### src/rtl/ram_burst_master.sv
// Burst initiator for a single-port synchronous RAM: write bursts stream straight to the RAM,
// read bursts are pipelined through a 2-entry buffer so the 1-cycle read latency is hidden.
module ram_burst_master #(
  parameter int WIDTH = 8,
  parameter int DEPTH = 256,
  localparam int AW = $clog2(DEPTH)
) (
  input  logic             clk,
  input  logic             rst,
  input  logic             cmd_valid,
  output logic             cmd_ready,
  input  logic             cmd_write,
  input  logic [AW-1:0]    cmd_addr,
  input  logic [AW-1:0]    cmd_len,
  input  logic             wr_valid,
  output logic             wr_ready,
  input  logic [WIDTH-1:0] wr_data,
  output logic             rd_valid,
  input  logic             rd_ready,
  output logic [WIDTH-1:0] rd_data,
  output logic             rd_last,
  output logic             busy,
  output logic             done,
  output logic             ram_we,
  output logic [AW-1:0]    ram_addr,
  output logic [WIDTH-1:0] ram_wdata,
  input  logic [WIDTH-1:0] ram_rdata,
  output logic [1:0]       dbg_state
);

  // Handshakes: a transfer happens on a rising edge where valid && ready are both 1;
  // a source keeps valid and its payload stable until that edge.

  typedef enum logic [1:0] {IDLE, WRITE, READ} state_t;

  state_t           state_q, state_d;
  logic [AW-1:0]    addr_q;
  logic [AW-1:0]    remaining_q;
  logic [AW:0]      unissued_q;
  logic [AW-1:0]    last_addr_q;
  logic             inflight_q;
  logic             inflight_last_q;
  logic [WIDTH-1:0] buf_data [2];
  logic             buf_last [2];
  logic             rd_ptr_q;
  logic             wr_ptr_q;
  logic [1:0]       count_q;
  logic             done_q;

  logic             cmd_hs;
  logic             wr_hs;
  logic             pop;
  logic             push;
  logic             issue;
  logic             final_beat;
  logic [2:0]       occupancy;
  logic [2:0]       capacity;

  function automatic logic [AW-1:0] next_addr(input logic [AW-1:0] a);
    return (a == AW'(DEPTH - 1)) ? '0 : a + 1'b1;
  endfunction

  assign dbg_state = state_q;
  assign rd_valid  = (count_q != 2'd0);
  assign rd_data   = buf_data[rd_ptr_q];
  assign rd_last   = rd_valid && buf_last[rd_ptr_q];
  assign busy      = (state_q != IDLE) || (count_q != 2'd0);
  assign done      = done_q;

  assign pop    = rd_valid && rd_ready;
  assign push   = inflight_q;
  assign cmd_hs = cmd_valid && cmd_ready;
  assign wr_hs  = (state_q == WRITE) && wr_valid;

  // Credit counts buffered plus in-flight beats; a beat leaving this cycle frees a slot.
  assign occupancy = {1'b0, count_q} + {2'b00, inflight_q};
  assign capacity  = 3'd2 + {2'b00, pop};
  assign issue     = (state_q == READ) && (unissued_q != '0) && (occupancy < capacity);

  always_comb begin
    state_d    = state_q;
    cmd_ready  = 1'b0;
    wr_ready   = 1'b0;
    ram_we     = 1'b0;
    ram_wdata  = '0;
    ram_addr   = last_addr_q;
    final_beat = 1'b0;
    case (state_q)
      IDLE: begin
        cmd_ready = 1'b1;
        if (cmd_valid) state_d = cmd_write ? WRITE : READ;
      end
      WRITE: begin
        wr_ready  = 1'b1;
        ram_we    = wr_valid;
        ram_wdata = wr_data;
        ram_addr  = addr_q;
        if (wr_valid && (remaining_q == '0)) begin
          state_d    = IDLE;
          final_beat = 1'b1;
        end
      end
      READ: begin
        if (issue) ram_addr = addr_q;
        if (pop && rd_last) begin
          state_d    = IDLE;
          final_beat = 1'b1;
        end
      end
      default: state_d = IDLE;
    endcase
  end

  always_ff @(posedge clk or posedge rst) begin
    if (rst) begin
      state_q         <= IDLE;
      addr_q          <= '0;
      remaining_q     <= '0;
      unissued_q      <= '0;
      last_addr_q     <= '0;
      inflight_q      <= 1'b0;
      inflight_last_q <= 1'b0;
      done_q          <= 1'b0;
    end else begin
      state_q <= state_d;
      done_q  <= final_beat;
      if (cmd_hs) begin
        addr_q      <= cmd_addr;
        remaining_q <= cmd_len;
        unissued_q  <= {1'b0, cmd_len} + {{AW{1'b0}}, 1'b1};
      end else if (wr_hs) begin
        addr_q      <= next_addr(addr_q);
        remaining_q <= remaining_q - 1'b1;
      end else if (issue) begin
        addr_q     <= next_addr(addr_q);
        unissued_q <= unissued_q - 1'b1;
      end
      if (ram_we || issue) last_addr_q <= ram_addr;
      inflight_q      <= issue;
      inflight_last_q <= issue && (unissued_q == {{AW{1'b0}}, 1'b1});
    end
  end

  // Read-data buffer: RAM output lands here one edge after its address was issued.
  always_ff @(posedge clk or posedge rst) begin
    if (rst) begin
      buf_data[0] <= '0;
      buf_data[1] <= '0;
      buf_last[0] <= 1'b0;
      buf_last[1] <= 1'b0;
      rd_ptr_q    <= 1'b0;
      wr_ptr_q    <= 1'b0;
      count_q     <= 2'd0;
    end else begin
      if (push) begin
        buf_data[wr_ptr_q] <= ram_rdata;
        buf_last[wr_ptr_q] <= inflight_last_q;
        wr_ptr_q           <= ~wr_ptr_q;
      end
      if (pop) rd_ptr_q <= ~rd_ptr_q;
      count_q <= count_q + {1'b0, push} - {1'b0, pop};
    end
  end

endmodule
### config.mk
export PLATFORM = ihp-sg13g2
export DESIGN_NAME = ram_burst_master
export DESIGN_NICKNAME = d
export VERILOG_FILES = /design/src/rtl/ram_burst_master.sv
export SDC_FILE = /design/constraint.sdc
export NUM_CORES = 1
export LEC_CHECK = 0
export BUFFER_PORTS_ARGS = -buffer_cell sg13g2_buf_2
export CAP_MARGIN = 20
export CORE_UTILIZATION = 61
export CTS_BUF_LIST = sg13g2_buf_8
export CTS_CLUSTER_DIAMETER = 200
export CTS_CLUSTER_SIZE = 4
export DETAILED_ROUTE_END_ITERATION = 12
export HOLD_SLACK_MARGIN = 0.12
export PLACE_DENSITY = 0.89
export SYNTH_ARGS = -nofsm -noshare
export SYNTH_HDL_FRONTEND = slang
export SYNTH_SLANG_ARGS = --single-unit
export TNS_END_PERCENT = 100
### constraint.sdc
create_clock -name clk -period 3.15 [get_ports clk]
set_clock_uncertainty 0.2 [all_clocks]
set_input_delay 0.315 -clock clk [delete_from_list [all_inputs] [get_ports clk]]
set_output_delay 0.315 -clock clk [all_outputs]
set_load 0.01 [all_outputs]
==> results of run 1 <==
## synthesized netlist by cell type, types with 5 or more instances
library cell / count
and2_1: 17
mux2_1: 42
nand2_1: 28
dfrbpq_1: 60
o21ai_1: 30
a22oi_1: 5
nor3_1: 6
or2_1: 9
buf_1: 10
inv_1: 9
xor2_1: 10
a21oi_1: 9
xnor2_1: 16
nor2_1: 15
nand3_1: 6
## cell families after synthesis
kind of cell,Yosys count
muxes,42
DFF,60
AOI/OAI and AO/OA,48
buffers and inverters,24
xor gates and xnor gates,26
and+or+nand+nor,104
## flip-flops by register name (all words and copies together), names as in the netlist, 2 cells and up
| signal | count |
|---|---|
| addr_q | 8 |
| unissued_q | 9 |
| buf_data | 16 |
| last_addr_q | 8 |
| remaining_q | 8 |
| count_q | 2 |
| dbg_state | 2 |
| buf_last | 2 |
## routing by layer
layer   vias up  share of wire, %  global-route usage [%]
Metal1     1356                 -                       -
Metal2     1150                58                    24.2
Metal3       48                39                    12.6
Metal4        0               3.1                   0.246
Metal5        -                 0                       0
## power by group
group,total [mW],switching (mW),internal (mW)
sequential,1.69,0.171,1.51
combinational,1.12,0.501,0.621
clock,0.610,0.215,0.395
total,3.42,0.887,2.53
## area by class of cell
| cell class | count | area, sq um |
|---|---|---|
| Clock buffer | 17 | 401 |
| Clock inverter | 4 | 21.8 |
| Fill cell | 336 | 1780 |
| Inverter | 9 | 49.0 |
| Multi-Input combinational cell | 220 | 2530 |
| Sequential cell | 60 | 2940 |
| Timing Repair Buffer | 126 | 1350 |
## worst reg2reg max path, stage by stage, from the launching register on
cell and delay (ns):
dfrbpq_1 0.25, nor2b_2 0.24, nand3_1 0.26, nand2b_1 0.20, nor3_2 0.11, mux2_1 0.18
o21ai_1 0.04
## worst max path at each step
| stage | to | slack (ns) | cells after the start |
|---|---|---|---|
| after floorplan | addr_q[0] | 1.37 | 1 |
| after global placement | ram_addr[2] | 1.19 | 8 |
| after detailed placement | ram_addr[2] | 1.14 | 8 |
| after CTS | ram_addr[0] | 0.74 | 9 |
| after global routing | ram_addr[5] | 0.60 | 9 |
| final | ram_addr[5] | 0.74 | 9 |
## repair_timing
| action | CTS | global route |
|---|---|---|
| setup buffers | 0 | 0 |
| hold buffers | 32 | 2 |
| hold endpoints to repair | 36 | 2 |
## per-stage QoR
step	hold WS [ns]	utilization [%]
2_1_floorplan	0.0626	-
5_1_grt	0.130	80.4
3_5_place_dp	0.0795	69.6
3_3_place_gp	0.0721	69.6
4_1_cts	0.120	80.0
6_report	0.116	80.4
==> flow_metrics.tcl, run 1 <==
set metrics [dict create \
    synthDistinctLibCells 32 \
    clk_pin_slew_ns 0.03 \
    area_growth_pct 28.8 \
    antenna_cells 0 \
    path_class "input pin to primary output" \
    synth-seq-area-share_pct 51.9 \
    wl_metal3_mm 4.21 \
    die_w_microns 131 \
    cts_tree "built" \
    syn-instance-count 304 \
    finalCritPeriodShare_pct 76.4 \
    vias 2554 \
    worstHoldEndpoint "buf_data[0]" \
    crit_family "buffers and inverters" \
    slew_headroom_pct 89.3 \
    path_cells "dlygate4sd3_1 -> buf_2 -> nor2b_2 -> o21ai_1 -> a221oi_1 -> nor2_1 -> buf_1 -> mux2_1 -> buf_2" \
    cts.root.buffer_cell "buf_8" \
    layout_min_cycle_time_ns 2.41 \
    drc 0 \
    timing.fmax_mhz 415 \
    place_area_sq_um 6320 \
    htree_levels 4 \
    io_pins 71 \
    status "finished with violations" \
    rows 25 \
    cp_num_buf_inv 4 \
    ys.warnings.count 1 \
    fp.dieArea_sq_um 17300 \
    drt-pass1-iter-count 4 \
    metal4_length_microns 331 \
    max-cap-violations 0 \
    nets 472 \
    final_cells 436 \
    postSynthAreaPerCell_sq_um 18.6 \
    synthTopCellsByArea "dfrbpq_1 (52%), mux2_1 (13%), o21ai_1 (4.8%)" \
    drv_fanout 1 \
    mostFrequentLayoutCells "buf_2 (70), dfrbpq_1 (60), mux2_1 (42)" \
    violations "fanout limit" \
    grt_setup_unrepaired "false" \
    ff2ff_path_depth 6 \
    fp.coreArea_sq_um 9070 \
    grt_pass1_wl_mm 16.9 \
    wl_per_cell_microns 24.6 \
    place_ws_ns 1.14 \
    nWellTaps 0 \
    synth_nets 342 \
    grt_max_degree 17 \
    synthMuxAreaShare_pct 13.5 \
    synthXorXnorAreaFrac_pct 6.66 \
    r2r_slack_ns 1.54 \
    setup_slack_ns 0.743 \
    synth_area_sq_um 5660 \
    first_global_vias 2635 \
    start_kind "input pin" \
    synthFlopType "dfrbpq_1" \
    worstReg2RegStart "dbg_state[0]" \
    crit_path_start "rd_ready" \
    hold_class "flop to flop" \
    p_total_mw 3.42 \
    track_usage_pct 8.87 \
    worst_pin_slew_ns 0.269 \
    numCtsBuffers 17 \
    hp-start "buf_data[0]" \
    tns_ns 0 \
    gp_congestion 0.492 \
    slowest_delay_ns 0.36 \
    r2r_end "remaining_q[6]" \
    drt-total-wl_mm 10.7 \
    synth_compound_area_share_pct 8.16 \
    antenna_found_initial 0 \
    synth_top_area_share_pct 51.9 \
    yosysTopAreaCell "dfrbpq_1" \
    cp_slowest_cell "dlygate4sd3_1" \
    leakage_nw 175 \
    synth-simple-area-share_pct 16.4 \
    clock-sinks 60 \
    dp_hpwl_mm 7.42 \
    final-hold-violation-count 0 \
    drt_iter0_markers 162 \
    io_buffers 70 \
    die_height_microns 131 \
    ant_nets 0 \
    synth_comb_area_leader "simple AND/OR/NAND/NOR gates" \
    grt_overflow 0 \
    drive_above_1_share_pct 21.1 \
    drt-metal2-wl_mm 6.18 \
    critical_path_arrival_ns 1.89 \
    initial_core_util_pct 62.4 \
    crit_top_cell "buf_2" \
    finalSetupViolations 0 \
    ctsResizeCount 0 \
    path_max_fanout 8 \
    hold_depth 1 \
    final_common_cell "buf_2" \
    final-max-slew-violation-count 0 \
    vdd_drop_max_mv 4.50 \
    crit_required_ns 2.63 \
    clock_latency_ns 0.22 \
    end_kind "primary output" \
    cts_max_path_buffers 2 \
    final_area_sq_um 7290 \
    viasPerCell 5.86 \
    p_per_area_nw_per_um2 469 \
    synth-seq-cells 60 \
    place_inst 381 \
]
No activity file was read; power rests on OpenSTA's default activity.
==> run 2: changes to the inputs <==
--- a/config.mk
+++ b/config.mk
@@ -7,13 +7,13 @@
 export LEC_CHECK = 0
 export BUFFER_PORTS_ARGS = -buffer_cell sg13g2_buf_2
 export CAP_MARGIN = 20
-export CORE_UTILIZATION = 61
+export CORE_UTILIZATION = 51
 export CTS_BUF_LIST = sg13g2_buf_8
 export CTS_CLUSTER_DIAMETER = 200
 export CTS_CLUSTER_SIZE = 4
 export DETAILED_ROUTE_END_ITERATION = 12
 export HOLD_SLACK_MARGIN = 0.12
-export PLACE_DENSITY = 0.89
+export PLACE_DENSITY = 0.79
 export SYNTH_ARGS = -nofsm -noshare
 export SYNTH_HDL_FRONTEND = slang
 export SYNTH_SLANG_ARGS = --single-unit
==> constraint.sdc (replaced) <==
create_clock -name clk -period 2.1 [get_ports clk]
set_clock_uncertainty 0.2 [all_clocks]
set_input_delay 0.21 -clock clk [delete_from_list [all_inputs] [get_ports clk]]
set_output_delay 0.21 -clock clk [all_outputs]
set_load 0.01 [all_outputs]
==> flow_metrics.tcl, run 2 (synthesis gave the netlist of run 1 again) <==
set metrics [dict create \
    status "finished with violations" \
    seq_area_sq_um 2940 \
    gp_congestion 0.501 \
    cts_tree "built" \
    grt_max_degree 17 \
    die_height_microns 140 \
    biggestRegsByFlops "buf_data: 16 flops, unissued_q: 9 flops" \
    setup_slack_ns 0.246 \
    final_common_cell "buf_2" \
    violations "fanout limit" \
    die_w_microns 140 \
    slew_headroom_pct 88.4 \
    combPwrFrac_pct 33.7 \
    vdd_drop_max_mv 7.01 \
    p_per_area_nw_per_um2 699 \
    fp.dieArea_sq_um 19700 \
    r2r_slack_ns 0.39 \
    p_clk_share_pct 17.7 \
    path_class "flop to primary output" \
    track_usage_pct 8.03 \
    antenna_found_initial 0 \
    first_global_vias 2741 \
    hold_class "flop to flop" \
    leakage_nw 270 \
    timing.fmax_mhz 539 \
    nets 478 \
    drt-pass1-iter-count 6 \
    seq_power_share_pct 48.6 \
    final-max-slew-violation-count 0 \
    htree_levels 4 \
    clock-sinks 60 \
    layout_min_cycle_time_ns 1.85 \
    area_growth_pct 30.7 \
    p_switching_mw 1.35 \
    end_kind "primary output" \
    drv_fanout 1 \
    ant_nets 0 \
    grt_pass1_wl_mm 17.8 \
    io_pins 71 \
    initial_core_util_pct 52.8 \
    multiInputGateArea_sq_um 2540 \
    finalSetupViolations 0 \
    wl_per_cell_microns 24.7 \
    place_ws_ns 0.243 \
    start_kind "flop" \
    clock_latency_ns 0.22 \
    switching_share_pct 26.0 \
    dp_hpwl_mm 7.94 \
    worst_pin_slew_ns 0.290 \
    io_buffers 70 \
    cts_setup_buffers 0 \
    vias 2603 \
    crit_required_ns 1.69 \
    drc 0 \
    critical_path_arrival_ns 1.44 \
    final-hold-violation-count 0 \
    viasPerCell 5.89 \
    drive_above_1_share_pct 21.3 \
    internal_power_mw 3.83 \
    fp.coreArea_sq_um 10700 \
    finalCritPeriodShare_pct 88.3 \
    max-cap-violations 0 \
    antenna_cells 0 \
    cts.root.buffer_cell "buf_8" \
    top_register "buf_data" \
    nWellTaps 0 \
    path_max_fanout 6 \
    fillers 475 \
    grt_overflow 0 \
    cts_max_path_buffers 2 \
    numCtsBuffers 17 \
    clk_pin_slew_ns 0.03 \
    mostFrequentLayoutCells "buf_2 (70), dfrbpq_1 (60), mux2_1 (42)" \
    largest_reg_flops 16 \
    drt_iter0_markers 152 \
    grt_setup_unrepaired "false" \
    tns_ns 0 \
    drt-total-wl_mm 10.9 \
    rows 27 \
]
-- run 2: metal layers --
| layer | routed length, microns | vias up | GRT usage (%) |
|---|---|---|---|
| Metal5 | 0 | - | 0 |
| Metal4 | 183 | 0 | 0 |
| Metal3 | 4770 | 36 | 12.5 |
| Metal2 | 5970 | 1199 | 20.6 |
| Metal1 | - | 1368 | - |
-- run 2: timing repair --
item	CTS	global route
gates resized for setup	0	1
hold endpoints to repair	54	0
hold buffers	39	0
setup endpoints to repair	0	4
-- run 2: power groups by stage --
stage	clock [mW]	sequential, mW	combinational, mW
3_5_place_dp	0	2.53	1.62
6_report	0.916	2.52	1.75
2_1_floorplan	0	2.46	1.15
4_1_cts	0.928	2.52	1.75
5_1_grt	0.978	2.57	1.91
3_3_place_gp	0	2.51	1.59
-- run 2: metrics by stage --
| stage | instances | hold slack, ns | power (mW) | area, sq um | utilization (%) |
|---|---|---|---|---|---|
| after floorplan | 304 | 0.0626 | 3.62 | 5660 | - |
| final | 442 | 0.116 | 5.18 | 7400 | 69.0 |
| after global routing | 442 | 0.126 | 5.46 | 7400 | 69.0 |
| after detailed placement | 382 | 0.0765 | 4.15 | 6340 | 59.1 |
| after global placement | 382 | 0.0742 | 4.10 | 6340 | 59.1 |
| after CTS | 442 | 0.120 | 5.19 | 7400 | 69.0 |
-- run 2: final cells by class --
| type | count | share of cell area [%] |
|---|---|---|
| flip-flops and latches | 60 | 39.7 |
| repair buffers | 132 | 19.7 |
| clock inverters | 4 | 0.294 |
| inverters | 9 | 0.662 |
| multi-input cells | 220 | 34.3 |
| clock buffers | 17 | 5.42 |
-- run 2: path summary, 6_finish.rpt --
kind	startpoint	end	depth (start not counted)
worst max-delay path	count_q[0]	ram_addr[5]	7
worst min-delay path	buf_last[1]	buf_last[1]	1
worst max register to register	dbg_state[1]	unissued_q[8]	6
worst min register to register	buf_last[1]	buf_last[1]	1
max in group asynchronous	rst	unissued_q[7]	5
min in group asynchronous	rst	buf_data[2]	3
-- run 2: critical path: stages, from the launching register on --
cell and delay (ns):
dfrbpq_1 0.19, nor2b_2 0.09, or2_1 0.13, a221oi_1 0.29
nor2_2 0.18, buf_8 0.12, mux2_1 0.13, buf_2 0.08
==> run 3: changes to the inputs <==
--- a/config.mk
+++ b/config.mk
@@ -5,15 +5,15 @@
 export SDC_FILE = /design/constraint.sdc
 export NUM_CORES = 1
 export LEC_CHECK = 0
+export ABC_AREA = 1
 export BUFFER_PORTS_ARGS = -buffer_cell sg13g2_buf_2
 export CAP_MARGIN = 20
-export CORE_UTILIZATION = 51
+export CORE_UTILIZATION = 40
 export CTS_BUF_LIST = sg13g2_buf_8
 export CTS_CLUSTER_DIAMETER = 200
 export CTS_CLUSTER_SIZE = 4
 export DETAILED_ROUTE_END_ITERATION = 12
 export HOLD_SLACK_MARGIN = 0.12
-export PLACE_DENSITY = 0.79
 export SYNTH_ARGS = -nofsm -noshare
 export SYNTH_HDL_FRONTEND = slang
 export SYNTH_SLANG_ARGS = --single-unit
==> constraint.sdc (replaced) <==
create_clock -name clk -period 2.2 [get_ports clk]
set_clock_uncertainty 0.2 [all_clocks]
set_input_delay 0.22 -clock clk [delete_from_list [all_inputs] [get_ports clk]]
set_output_delay 0.22 -clock clk [all_outputs]
set_load 0.01 [all_outputs]
==> flow_metrics.tcl, run 3 <==
set metrics [dict create \
    max-cap-violations 0 \
    path_class "flop to flop" \
    cp_num_buf_inv 3 \
    status "finished with violations" \
    setup_slack_ns 0.0769 \
    antenna_cells 0 \
    start_kind "flop" \
    clock_latency_ns 0.22 \
    finalCritPeriodShare_pct 96.5 \
    largest_reg_flops 16 \
    synth-seq-area-share_pct 48.6 \
    fin_util_pct 56.0 \
    cts_max_path_buffers 2 \
    tns_ns 0 \
    cp_slowest_cell "dlygate4sd3_1" \
    fp.coreArea_sq_um 14800 \
    place_ws_ns 0.462 \
    antenna_found_initial 0 \
    cts_tree "built" \
    crit_family "buffers and inverters" \
    slew_headroom_pct 90.3 \
    critical_path_arrival_ns 2.02 \
    crit_required_ns 2.10 \
    synth-seq-cells 60 \
    synth_area_sq_um 6050 \
    drt-total-wl_mm 12.6 \
    p_clk_share_pct 16.2 \
    combPwrFrac_pct 40.6 \
    internal_power_mw 3.87 \
    drt-pass1-iter-count 4 \
    fp.dieArea_sq_um 24900 \
    drt_iter0_markers 136 \
    initial_core_util_pct 40.8 \
    ys.warnings.count 1 \
    postSynthAreaPerCell_sq_um 14.1 \
    track_usage_pct 7.06 \
    rows 32 \
    leakage_nw 467 \
    area_growth_pct 37.0 \
    htree_levels 4 \
    worstReg2RegStart "rd_ptr_q" \
    crit_path_start "rd_ptr_q" \
    hold_class "flop to flop" \
    violations "fanout limit" \
    synth_nets 467 \
    top_register "buf_data" \
    io_pins 71 \
    final_cells 604 \
    final-hold-violation-count 0 \
    worst-path-stages 9 \
    synthTopCellsByArea "dfrbpq_1 (49%), nand2_1 (11%), o21ai_1 (9.5%)" \
    synth_common_cells "nand2_1 (92), o21ai_1 (63), inv_1 (61)" \
    grt_overflow 0 \
    end_kind "flop" \
    r2r_end "dbg_state[0]" \
    drv_fanout 1 \
    ant_nets 0 \
    final-max-slew-violation-count 0 \
    place_inst 516 \
    switching_share_pct 29.3 \
    syn-instance-count 429 \
    path_max_fanout 6 \
    slowest_delay_ns 0.41 \
    grt_setup_unrepaired "true" \
    worst_pin_slew_ns 0.244 \
    mostFrequentLayoutCells "nand2_1 (92), buf_2 (74), dlygate4sd3_1 (66)" \
    clk_pin_slew_ns 0.03 \
    drive_above_1_share_pct 18.0 \
    nWellTaps 0 \
    finalSetupViolations 0 \
    seq_power_share_pct 43.2 \
    grt_pass1_wl_mm 20.5 \
    first_global_vias 3436 \
    layout_min_cycle_time_ns 2.12 \
    timing.fmax_mhz 471 \
    vdd_drop_max_mv 10.3 \
    p_total_mw 5.47 \
    numCtsBuffers 17 \
    synthDistinctLibCells 26 \
    synthFlopType "dfrbpq_1" \
    final_common_cell "nand2_1" \
    vias 3266 \
    p_per_area_nw_per_um2 661 \
    r2r_slack_ns 0.08 \
    cts.root.buffer_cell "buf_8" \
    synth_top_area_share_pct 48.6 \
    io_buffers 70 \
    die_w_microns 158 \
    endpoint "dbg_state[0]" \
    yosysTopAreaCell "dfrbpq_1" \
    viasPerCell 5.41 \
    dp_hpwl_mm 9.15 \
    biggestRegsByFlops "buf_data: 16 flops, unissued_q: 9 flops" \
    clock-sinks 60 \
    synth.most_common_cell "nand2_1" \
    gp_congestion 0.481 \
    ff2ff_path_depth 9 \
    die_height_microns 158 \
    drc 0 \
    grt_max_degree 17 \
    wl_per_cell_microns 20.9 \
    path_cells "buf_2 -> nand2_1 -> o21ai_1 -> nand3_1 -> a22oi_1 -> nand4_1 -> dlygate4sd3_1 -> nand2_1 -> dlygate4sd3_1" \
    p_switching_mw 1.60 \
    nets 640 \
]
[run 3: cell count changes after synthesis, sizes merged, moves of 9 or more]
cell   change
inv       +56
nor2      +16
mux2      -34
o21ai     +33
nand3     +23
or2        -9
nand2     +69
xnor2     -11
and2       -9
[run 3: how the worst min path moves through the flow]
stage | startpoint | cells past startpoint | slack (ns) | end
3_3_place_gp | count_q[1] | 1 | 0.06 | count_q[1]
2_1_floorplan | count_q[1] | 1 | 0.05 | count_q[1]
3_5_place_dp | count_q[1] | 1 | 0.06 | count_q[1]
6_report | inflight_last_q | 2 | 0.11 | buf_last[1]
4_1_cts | inflight_last_q | 2 | 0.12 | buf_last[1]
5_1_grt | cmd_len[7] | 4 | 0.13 | remaining_q[7]
[run 3: per-layer routing]
layer / routed length [microns] / vias up / share of wire, % / global-route usage [%]
Metal5: 0 / - / 0 / 0
Metal4: 264 / 0 / 2.1 / 0
Metal3: 5790 / 45 / 46 / 11.7
Metal2: 6560 / 1452 / 52 / 17.1
Metal1: - / 1769 / - / -
[run 3: metrics by stage]
step | area (sq um) | hold WS (ns)
after floorplan | 6050 | 0.0475
final | 8280 | 0.112
after CTS | 8280 | 0.122
after detailed placement | 6770 | 0.0645
after global routing | 8280 | 0.133
after global placement | 6770 | 0.0603
[run 3: cell type report]
class                           count  area, sq um
Fill cell                         835         6520
Sequential cell                    60         2940
Multi-Input combinational cell    292         2610
Timing Repair Buffer              166         1940
Clock buffer                       17          401
Inverter                           65          372
Clock inverter                      4         21.8
[run 3: cells by family after synthesis]
| group | share of synthesized area (%) |
|---|---|
| AO/OA/AOI/OAI | 12.6 |
| XOR/XNOR | 1.68 |
| buffers and inverters | 8.19 |
| flip-flops | 48.6 |
| multiplexers | 2.40 |
| AND/OR/NAND/NOR | 26.5 |
[run 3: worst register-to-register path: stages, from the launching register on]
cell and delay (ns):
dfrbpq_1 0.28, buf_2 0.18, nand2_1 0.07, o21ai_1 0.06
nand3_1 0.16, a22oi_1 0.14, nand4_1 0.11, dlygate4sd3_1 0.41
nand2_1 0.04, dlygate4sd3_1 0.36
[run 3: power groups by stage]
stage / clock network [mW] / registers (mW) / logic (mW)
5_1_grt: 0.951 / 2.41 / 2.47
3_5_place_dp: 0 / 2.39 / 1.76
4_1_cts: 0.901 / 2.36 / 2.21
3_3_place_gp: 0 / 2.37 / 1.74
6_report: 0.885 / 2.37 / 2.22
2_1_floorplan: 0 / 2.33 / 1.25
[run 3: what timing repair did]
action / 4_1_cts / 5_1_grt
setup endpoints to repair: 0 / 8
resized for setup: 0 / 1
hold endpoints to repair: 53 / 0
hold buffers: 66 / 0
setup buffers: 0 / 1
